[src/rtl/alu_muldiv_sequencer.sv]
// Multi-cycle unsigned 16x16 multiply / 16/16 divide sequencer.
// Drives the shared ripple ALU for the add or subtract step of each iteration.
module alu_muldiv_sequencer #(
   parameter int WIDTH = 16,
   parameter int ITER  = 16
) (
   input  logic             clk,
   input  logic             reset,
   input  logic             start,
   input  logic             mode,
   input  logic [WIDTH-1:0] opa,
   input  logic [WIDTH-1:0] opb,
   output logic             busy,
   output logic             done,
   output logic [WIDTH-1:0] res_lo,
   output logic [WIDTH-1:0] res_hi,
   output logic             div_by_zero,
   output logic [WIDTH-1:0] alu_a,
   output logic [WIDTH-1:0] alu_b,
   output logic             alu_cin,
   output logic             alu_ainvert,
   output logic             alu_bnegate,
   output logic [1:0]       alu_op,
   input  logic [WIDTH-1:0] alu_result,
   input  logic             alu_cout
);

   localparam int CW = $clog2(ITER + 1);

   typedef enum logic [1:0] {IDLE, RUN, DONE} state_t;

   state_t           state;
   state_t           next;
   logic [CW-1:0]    count;
   logic             divmode;
   logic [WIDTH-1:0] acc;
   logic [WIDTH-1:0] q;
   logic [WIDTH-1:0] m;
   logic [WIDTH-1:0] shifted;
   logic [WIDTH-1:0] nacc;
   logic [WIDTH-1:0] nq;
   logic             last;
   logic             ok;
   logic             carry;
   logic [WIDTH-1:0] sum;

   // Divide step operand: partial remainder shifted left with the next dividend bit.
   assign shifted = {acc[WIDTH-2:0], q[WIDTH-1]};
   assign last    = (count == CW'(ITER - 1));

   always_ff @(posedge clk) begin
      if (reset) state <= IDLE;
      else       state <= next;
   end

   always_comb begin
      next = state;
      case (state)
         IDLE: if (start) next = (mode && (opb == '0)) ? DONE : RUN;
         RUN:  if (last)  next = DONE;
         DONE: next = IDLE;
         default: next = IDLE;
      endcase
   end

   always_comb begin
      busy        = (state == RUN);
      done        = (state == DONE);
      alu_a       = '0;
      alu_b       = '0;
      alu_cin     = 1'b0;
      alu_bnegate = 1'b0;
      alu_op      = 2'b00;
      if (state == RUN) begin
         alu_op = 2'b10;
         alu_b  = m;
         if (divmode) begin
            alu_a       = shifted;
            alu_cin     = 1'b1;
            alu_bnegate = 1'b1;
         end else begin
            alu_a = acc;
         end
      end
   end

   assign alu_ainvert = 1'b0;

   // Next partial product / remainder from the ALU result captured this cycle.
   always_comb begin
      ok    = acc[WIDTH-1] | alu_cout;
      sum   = q[0] ? alu_result : acc;
      carry = q[0] & alu_cout;
      if (divmode) begin
         nacc = ok ? alu_result : shifted;
         nq   = {q[WIDTH-2:0], ok};
      end else begin
         nacc = {carry, sum[WIDTH-1:1]};
         nq   = {sum[0], q[WIDTH-1:1]};
      end
   end

   always_ff @(posedge clk) begin
      if (reset) begin
         count       <= '0;
         divmode     <= 1'b0;
         acc         <= '0;
         q           <= '0;
         m           <= '0;
         res_lo      <= '0;
         res_hi      <= '0;
         div_by_zero <= 1'b0;
      end else begin
         case (state)
            IDLE: begin
               if (start) begin
                  divmode     <= mode;
                  count       <= '0;
                  acc         <= '0;
                  q           <= opa;
                  m           <= opb;
                  div_by_zero <= 1'b0;
                  if (mode && (opb == '0)) begin
                     res_lo      <= '1;
                     res_hi      <= opa;
                     div_by_zero <= 1'b1;
                  end
               end
            end
            RUN: begin
               count <= count + 1'b1;
               acc   <= nacc;
               q     <= nq;
               if (last) begin
                  res_hi <= nacc;
                  res_lo <= nq;
               end
            end
            default: ;
         endcase
      end
   end

endmodule

[config.mk]
export PLATFORM = asap7
export DESIGN_NAME = alu_muldiv_sequencer
export DESIGN_NICKNAME = d
export VERILOG_FILES = /design/src/rtl/alu_muldiv_sequencer.sv
export SDC_FILE = /design/constraint.sdc
export NUM_CORES = 1
export LEC_CHECK = 0
export ABC_AREA = 1
export BUFFER_PORTS_ARGS = -buffer_cell BUFx4_ASAP7_75t_R
export CAP_MARGIN = 40
export CORE_ASPECT_RATIO = 1.5
export CORE_MARGIN = 1
export CORE_UTILIZATION = 50
export CORNER = BC
export DETAILED_ROUTE_END_ITERATION = 10
export PLACE_DENSITY = 0.77
export SETUP_SLACK_MARGIN = 20.0
export SLEW_MARGIN = 10
export SYNTH_ARGS = -nofsm -noshare
export SYNTH_HDL_FRONTEND = slang
export SYNTH_SLANG_ARGS = --single-unit
[constraint.sdc]
# times in ps, capacitances in fF
create_clock -name clk -period 210 [get_ports clk]
set_input_delay 31.5 -clock clk [delete_from_list [all_inputs] [get_ports clk]]
set_output_delay 31.5 -clock clk [all_outputs]
set_load 10 [all_outputs]
==> results.md, run 1 <==
* Worst EP required at 179 ps
* Initial core utilization at 0.508
* Num CTS Buffers at 9
* FF-to-FF path depth at 11
* Vias post-DR at 7215
* Simple-Gate Fraction of Synth Area at 0.269
* FF+latch area at 26.0 um^2
* M2 wire length at 711 um
* Crit path launch type: flip-flop
* Clk pin slew, worst setup/hold paths at 23 ps
* Die height at 18.4 um
* Commonest cells after routing, fill and taps aside: 102 x BUFx4, 87 x INVx1, 87 x DFFHQNx1
* Top sig layer: M5
* Hold WC Path Type: in -> reg
* WL M4 at 211 um
* Worst Setup End Kind: output pin
* Area delta synth->final at 39.3%
* CP max FO at 7
* RSZ-0062 raised after global routing: true
* Final worst slack at -19.4 ps
* M3 WL post-DR at between 1000 and 1500 um
* Fraction of layout cells with a size suffix above 1 at 0.472
* Net Switching at 0.958 mW
* Multi-input gate area at 59.8 um^2
* Crit path time final at roughly 230 ps
* CTS max path bufs at 2
* # H-tree levels at 3
* FF+latch count, synth at 89
* Power share of the clock group at 0.220
* # setup viols final at 76
* Dpl ws at roughly 8.3 ps
* Die ar. at 237 um^2
* CP Data Arrival Time at 198 ps
* Max-capacitance violation count at 0
* Top post-synthesis cells by area: DFFHQNx1 29%, NAND3x1 12%, OAI21x1 9.5%, AOI21x1 9.4%, OA21x2 8.0%
* Post-synthesis xor/xnor area fraction at 0
* Hold_sp: opa[9]
* Flop-to-flop setup slack at -17 ps
* Die width at 12.9 um
* Final #Nets at 949
* Final period util at 1.09
* Final ANT Viol Nets at 0
* First-pass GRT wire length at ~3500 um
* Failing checks: negative setup slack
* Fillers at about 740
* Reg2reg start: state[0]
* Clock Sinks at 89
* Grt total ovfl at 0
* Gpl congestion at 0.573
* Post-synthesis sequential area ratio at 0.290
* Pwr/cell area at 19700 nW/um^2
* Clock root cell: BUFx4
* Peak Freq at 4360 MHz
* Starting DRT DRC Count at 119
* Largest net degree at the start of global routing at 31
* DRC viols at 0
* Placed Cells at about 940
* Yosys top cell area share at 0.290
* Hold path cells at 3
* Clock Latency Late Sink at 50 ps
* Switch share at 0.391
* Pwr Total at about 2.5 mW
* Worst-Margin Slew at 99.2 ps
* Sequential Power Share at 0.315
* Status: complete, but fails checks
* Area after DPL at roughly 110 um^2
* N_diodes at 0
* Final Skew at 4.03 ps
* Yosys cell types at 28
* Hold Fails Final Rpt at 0
* Post-Syn Area at 89.4 um^2
* Slew Viols, Final at 0
* Most common cell after layout, fill and taps aside: BUFx4
* Global-route usage over all layers at 0.116
* Comb pwr share at 0.465
* Pleak at 85.4 nW
* Hold endpoint: q[9]
* HPWL after DPL at 1660 um
* Fin cells at 1021
* Worst reg2reg endpoint: res_hi[11]
* Via density at slightly above 7
* Core area at 176 um^2
* Row Count at 60
* Leading area contributor after synthesis: DFFHQNx1
* Number of global-route vias before repair at 6830
* Design Area, Final at 125 um^2
* Post-synthesis adder-cell area fraction at 0
* Post-synthesis cell count at 719
* Synth warnings at 1
* Syn Area/Cell at about 0.12 um^2
* CTS tree: built
* Int Power at 1.49 mW
* Total Routed Length at 2380 um
* WL per Instance at between 2 and 2.5 um
* Peak VDD IR at 9.65 mV
* I/O pin count at about 130
* Initial DRT Pass Iterations at 4
* Slew HR at 0.690
* Post-synthesis compound-gate area fraction at 0.337
* Largest family of logic cells by synthesized area: compound AO/OA/AOI/OAI gates
* Crit path kind: reg -> out
* I/O Buffers at 122
==> per-layer routing <==
layer | GRT usage | up-vias
M1 | - | 2706
M2 | 0.216 | 3976
M3 | 0.276 | 439
M4 | 0.0367 | 94
M5 | 0.0251 | 0
M6 | 0 | 0
M7 | 0 | -
==> cell usage after synthesis, drive strengths merged <==
master  instances
INV            95
TIELO           1
AOI221          1
AND2            3
NOR2           50
AO22            1
OA211          17
DFFHQN         89
NAND2          58
BUF            62
OR2             3
OAI21          73
NOR3            1
AOI21          72
AO21           41
NAND3          77
AOI22           1
OA21           70
AND3            4
==> registers in the layout (all words and copies together), names as in the netlist <==
| signal | count |
|---|---|
| acc | 16 |
| count | 5 |
| div_by_zero | 1 |
| divmode | 1 |
| m | 16 |
| q | 16 |
| res_hi | 16 |
| res_lo | 16 |
| state | 2 |
==> cell families after synthesis <==
logic type | after synthesis
flops | 89
buf+inv | 157
other cells | 1
compound gates | 276
simple gates | 196
==> repair_timing <==
item / in CTS / in global routing
gates cloned: 10 / 5
hold endpoints to repair: 3 / 10
gates resized for setup: 147 / 69
setup buffers: 19 / 19
endpoints found under the setup margin: 72 / 104
pin swaps: 47 / 56
hold buffers: 3 / 10
==> cell type report <==
| class | instances | area share |
|---|---|---|
| tie | 2 | 0.000702 |
| clock inverter | 2 | 0.00340 |
| multi-input combinational | 473 | 0.480 |
| tap | 120 | 0.0281 |
| timing repair inverter | 2 | 0.00117 |
| timing repair buffer | 224 | 0.224 |
| clock buffer | 14 | 0.0181 |
| sequential | 89 | 0.209 |
| inverter | 95 | 0.0356 |
==> worst max-delay path by stage <==
stage / start / end / slack [ps] / depth (start not counted)
2_1_floorplan: state[0] / alu_a[1] / 1 / 7
6_report: state[0] / alu_a[15] / -19 / 6
4_1_cts: state[0] / alu_a[2] / -18 / 6
3_3_place_gp: state[0] / res_lo[15] / 12 / 7
3_5_place_dp: count[0] / res_lo[15] / 8 / 8
5_1_grt: state[0] / alu_a[10] / -26 / 6
==> through the flow <==
stage | hold WS, ps | util | TNS (ps)
floorplan | 35.8 | - | 0
global placement | 37.5 | 0.598 | 0
detailed placement | 38.4 | 0.598 | 0
CTS | 0.0313 | 0.663 | -481
global route | 0.838 | 0.708 | -1308
finish | 3.01 | 0.708 | -920
==> power by group through the flow <==
stage	registers, mW	clock network, mW	logic, mW
after global routing	0.775	0.554	1.17
final	0.773	0.540	1.14
after CTS	0.772	0.537	1.01
after floorplan	0.789	0	0.724
after global placement	0.795	0	0.864
after detailed placement	0.796	0	0.873
==> critical path, cell delays in order (launching register included) <==
cell and delay, ps:
DFFHQNx1 48, INVx4 12, NAND2x2 18, INVx4 15, OA21x2 18, OA21x2 17, BUFx6f 16
No activity file was read; power rests on OpenSTA's default activity.
==> run 2, diff against run 1 <==
Settings changed: ABC_AREA 1 to default.
==> results.md, run 2 <==
* Num CTS Buffers at 9
* Status: complete, but fails checks
* Clock Latency Late Sink at 51 ps
* Commonest cells after routing, fill and taps aside: 95 x BUFx4, 87 x DFFHQNx1, 76 x OA211x2
* Die height at 17.5 um
* I/O Buffers at 122
* Post-synthesis compound-gate area fraction at 0.366
* Crit path kind: reg -> out
* Synth warnings at 1
* Simple-Gate Fraction of Synth Area at 0.203
* I/O pin count at approximately 130
* WL per Instance at ~2.5 um
* # setup viols final at between 60 and 70
* Top sig layer: M5
* Area delta synth->final at 34.1%
* Via density at 7.56
* CP Data Arrival Time at 197 ps
* Sequential Power Share at 0.439
* Final worst slack at -18.4 ps
* Placed Cells at 846
* Number of global-route vias before repair at 6424
* CP max FO at 5
* Count leader, synth: DFFHQNx1
* Peak Freq at 4380 MHz
* CTS max path bufs at 2
* Vias post-DR at 6845
* Syn Area/Cell at ~0.12 um^2
* Crit path time final at 228 ps
* # H-tree levels at 3
* Initial DRT Pass Iterations at 4
* M2 wire length at around 670 um
* Post-synthesis xor/xnor area fraction at 0
* RSZ-0062 raised after global routing: true
* Starting DRT DRC Count at 161
* Post-synthesis sequential area ratio at 0.326
* Final Skew at 5.03 ps
* WL M4 at 243 um
* Hold Fails Final Rpt at 0
* Leading area contributor after synthesis: DFFHQNx1
* Power share of the clock group at 0.229
* Failing checks: negative setup slack
* Post-Syn Area at 79.6 um^2
* Hold WC Path Type: in -> reg
* # hold bufs at CTS at 0
* Crit path launch type: flip-flop
* Pleak at 75.7 nW
* Top post-synthesis cells by area: DFFHQNx1 33%, OA211x2 11%, AOI211x1 6.6%, NOR2x1 6.5%, NAND2x1 5.8%
* Die ar. at ~210 um^2
* Slew HR at 0.661
* Fin cells at 906
* Post-synthesis cell count at between 600 and 700
* Fraction of layout cells with a size suffix above 1 at 0.486
* Final period util at 1.09
* Largest net degree at the start of global routing at 50
* Clk pin slew, worst setup/hold paths at 22 ps
* Largest family of logic cells by synthesized area: compound AO/OA/AOI/OAI gates
* Pwr/cell area at around 15000 nW/um^2
* Clock Sinks at 89
* Most common cell after layout, fill and taps aside: BUFx4
* Worst-Margin Slew at approximately 110 ps
* Worst Setup End Kind: output pin
* Ys async rst share at 0
* Gpl congestion at between 0.5 and 0.6
* Post-synthesis adder-cell area fraction at 0
* Core area at 155 um^2
* Predominant post-synthesis flop cell: DFFHQNx1
* Grt total ovfl at 0
* Total negative slack at -558 ps
* M3 WL post-DR at 1210 um
* Comb pwr share at 0.332
* Yosys cell types at 34
* Slew Viols, Final at 0
* Final #Nets at 843
* CTS tree: built
* FF+latch count, synth at 89
* First-pass GRT wire length at 3280 um
* Global-route usage over all layers at 0.120
* Total Routed Length at 2230 um
* HPWL after DPL at 1460 um
* Clock root cell: BUFx4
* Row Count at 56
* Int Power at 1.07 mW
* Synth cell count leaders: 89 x DFFHQNx1, 76 x OA211x2, 72 x INVx1, 59 x NOR2x1, 53 x NAND2x1
* N_diodes at 0
* Net Switching at 0.530 mW
* DRC viols at 0
* Initial core utilization at 0.513
* Worst EP required at 179 ps
* Max-capacitance violation count at 0
* Peak VDD IR at 5.38 mV
* Die width at about 12 um
* Final ANT Viol Nets at 0
* Switch share at 0.331
* Yosys top cell area share at 0.326
-- run 2: repair_timing --
| item | 4_1_cts | 5_1_grt |
|---|---|---|
| setup endpoints to repair | 68 | 94 |
| hold endpoints to repair | 0 | 0 |
| pin swaps | 21 | 34 |
| gates cloned | 15 | 4 |
| gates resized for setup | 147 | 41 |
| setup buffers | 15 | 11 |
-- run 2: per-layer routing --
| metal | global-route usage | vias up |
|---|---|---|
| M1 | - | 2528 |
| M2 | 0.237 | 3643 |
| M3 | 0.269 | 576 |
| M4 | 0.0320 | 98 |
| M5 | 0.0416 | 0 |
| M6 | 0 | 0 |
| M7 | 0 | - |
-- run 2: stage by stage --
step	setup WS (ps)	power, mW	area, um^2	hold slack, ps	util
floorplan	6.16	1.07	80.9	39.0	-
global placement	1.91	1.15	94.7	40.4	0.610
detailed placement	-0.851	1.16	94.7	40.1	0.610
CTS	-18.8	1.56	104	5.30	0.669
global route	-22.8	1.63	107	3.94	0.689
finish	-18.4	1.60	107	5.39	0.689
-- run 2: kinds of logic after synthesis --
| family | after synthesis |
|---|---|
| DFF | 89 |
| and+or+nand+nor | 175 |
| buffers and inverters | 136 |
| other | 1 |
| AOI/OAI and AO/OA | 241 |
-- run 2: cell type report --
| type | instances | area [um^2] |
|---|---|---|
| clock inverter | 4 | 0.569 |
| tap | 112 | 3.27 |
| sequential | 89 | 26.0 |
| inverter | 74 | 3.46 |
| clock buffer | 11 | 1.11 |
| timing repair inverter | 1 | 0.117 |
| fill | 742 | 48.3 |
| tie | 2 | 0.0875 |
| multi-input combinational | 416 | 46.5 |
| timing repair buffer | 197 | 25.7 |
-- run 2: critical path, stage by stage (launching register included) --
cell and delay, ps:
DFFHQNx2 52, INVx4 15, BUFx6f 16, BUFx12f 12, NAND2x1 5, OA211x2 29, BUFx6f 17
-- run 2: power groups by stage --
| stage | clock network [mW] | logic (mW) | registers (mW) |
|---|---|---|---|
| 4_1_cts | 0.365 | 0.493 | 0.703 |
| 6_report | 0.367 | 0.531 | 0.703 |
| 2_1_floorplan | 0 | 0.344 | 0.723 |
| 3_3_place_gp | 0 | 0.427 | 0.727 |
| 3_5_place_dp | 0 | 0.430 | 0.727 |
| 5_1_grt | 0.383 | 0.542 | 0.704 |
-- run 2: final timing paths --
kind                                start        end  slack, ps  cells after the start
worst max-delay path              divmode   alu_a[0]        -18                      6
worst min-delay path               opb[3]       m[3]          5                      2
worst max register to register    divmode  res_hi[8]        -15                      9
worst min register to register  res_lo[3]  res_lo[3]         40                      1
==> run 3, diff against run 2 <==
Settings changed: CORE_UTILIZATION 50 to 40, PLACE_DENSITY 0.77 to 0.65.
==> results.md, run 3 (synthesized netlist as in run 2, its figures left out) <==
* Final worst slack at -15.8 ps
* Fin util at 0.539
* CTS max path bufs at 2
* Clock root cell: BUFx4
* Pwr/cell area at about 16000 nW/um^2
* Die ar. at ~260 um^2
* M2 wire length at 755 um
* Clock Latency Late Sink at about 50 ps
* WL M4 at 186 um
* CTS tree: built
* Hold_sp: opb[8]
* Largest net degree at the start of global routing at 34
* Crit. Startpoint: state[1]
* Pleak at 72.1 nW
* Peak Freq at 4430 MHz
* Worst EP required at between 150 and 200 ps
* HPWL after DPL at 1520 um
* CP max FO at 6
* Final Skew at roughly 3.5 ps
* First-pass GRT wire length at around 3300 um
* Final ANT Viol Nets at 0
* Worst-Margin Slew at roughly 82 ps
* Power share of the clock group at 0.272
* Total Routed Length at 2220 um
* Gpl congestion at 0.557
* I/O Buffers at 122
* Via density at 7.20
* Row Count at 63
* DRC viols at 0
* Status: complete, but fails checks
* Final #Nets at 836
* Switch share at 0.330
* Max-capacitance violation count at 0
* Initial DRT Pass Iterations at 4
* Die width at 13.5 um
* Slew HR at 0.745
* M3 WL post-DR at 1190 um
* Reg2reg start: state[0]
* Starting DRT DRC Count at approximately 150
* Dpl ws at -1.16 ps
* Fraction of layout cells with a size suffix above 1 at 0.478
* Pwr Total at between 1.5 and 2 mW
* Design Area, Final at 105 um^2
* Number of global-route vias before repair at approximately 6400
* Crit path capture: alu_a[13]
* Comb pwr share at 0.305
* Int Power at about 1.1 mW
* Failing checks: negative setup slack
* Commonest cells after routing, fill and taps aside: 96 x BUFx4, 87 x DFFHQNx1, 76 x OA211x2
* # setup viols final at 66
* WL per Instance at around 2.4 um
* Flop-to-flop setup slack at -3 ps
* Area after DPL at 95.3 um^2
* CP Data Arrival Time at 194 ps
* N_diodes at 0
* Worst Setup End Kind: output pin
* Sequential Power Share at 0.423
* Num CTS Buffers at 9
* Worst reg2reg endpoint: res_lo[14]
* Grt total ovfl at 0
* Hold WC Path Type: in -> reg
* Core area at approximately 190 um^2
* Clk pin slew, worst setup/hold paths at 24 ps
* # hold bufs at CTS at 0
* Fillers at 994
* Slew Viols, Final at 0
* Crit path kind: reg -> out
* Most common cell after layout, fill and taps aside: BUFx4
* Area delta synth->final at 31.9%
* Net Switching at 0.547 mW
* Initial core utilization at 0.409
* Peak VDD IR at 5.55 mV
* Vias post-DR at 6582
* FF-to-FF path depth at 9
* RSZ-0062 raised after global routing: true
* Hold Fails Final Rpt at 0
* Clock Sinks at 89
* Global-route usage over all layers at 0.101
* I/O pin count at about 130
* Crit path launch type: flip-flop
* Final period util at 1.08
* Crit path time final at 226 ps
* Die height at 19.3 um
* # H-tree levels at 3
run 3: changes by cell type in the layout (fill, tap and decap cells not counted), sizes merged:
cell     before  now
BUF         208  201
INV          78   77
AND3          7    8
CKINVDC       1    2
run 3: layer usage:
metal / global-route usage / part of all wire
M7: 0 / 0
M6: 0 / 0
M5: 0.0297 / 0.039
M4: 0.0246 / 0.084
M3: 0.227 / 0.54
M2: 0.205 / 0.34
run 3: power by group through the flow:
stage                     Sequential (mW)  Clock [mW]  Combinational, mW
after floorplan                     0.723           0              0.344
after global placement              0.726           0              0.432
after detailed placement            0.726           0              0.434
after CTS                           0.700       0.451              0.483
after global routing                0.703       0.470              0.520
final                               0.701       0.451              0.506
run 3: area by class of cell:
class | instances | area, um^2 | area share
Tap cell | 126 | 3.67 | 0.0350
Tie cell | 2 | 0.0875 | 0.000833
Timing Repair Buffer | 190 | 23.1 | 0.220
Clock inverter | 5 | 0.933 | 0.00889
Sequential cell | 89 | 26.0 | 0.247
Inverter | 74 | 3.43 | 0.0326
Clock buffer | 11 | 1.43 | 0.0136
Multi-Input combinational cell | 417 | 46.4 | 0.442
run 3: what timing repair did:
item,4_1_cts,5_1_grt
pin swaps,5,6
endpoints found under the hold margin,0,0
resized for setup,109,28
setup endpoints to repair,81,101
setup buffers,19,3
gates cloned,9,5
run 3: critical path: stages (launching register included):
cell	delay [ps]
DFFHQNx2	51
NAND2x2	17
INVx4	11
BUFx6f	16
OA211x2	29
BUFx6f	17
run 3: how the worst min path moves through the flow:
stage,to,slack [ps],cells past startpoint
after global routing,m[10],1,2
after detailed placement,res_hi[6],40,1
after CTS,m[8],3,2
final,m[8],4,2
after global placement,res_lo[13],41,1
after floorplan,res_hi[12],39,1
run 3: metrics by stage:
stage	hold slack [ps]	cells	setup TNS, ps
floorplan	39.0	643	0
CTS	3.47	906	-345
global route	1.31	914	-740
detailed placement	40.3	862	-9.69
global placement	40.7	862	0
finish	4.43	914	-364
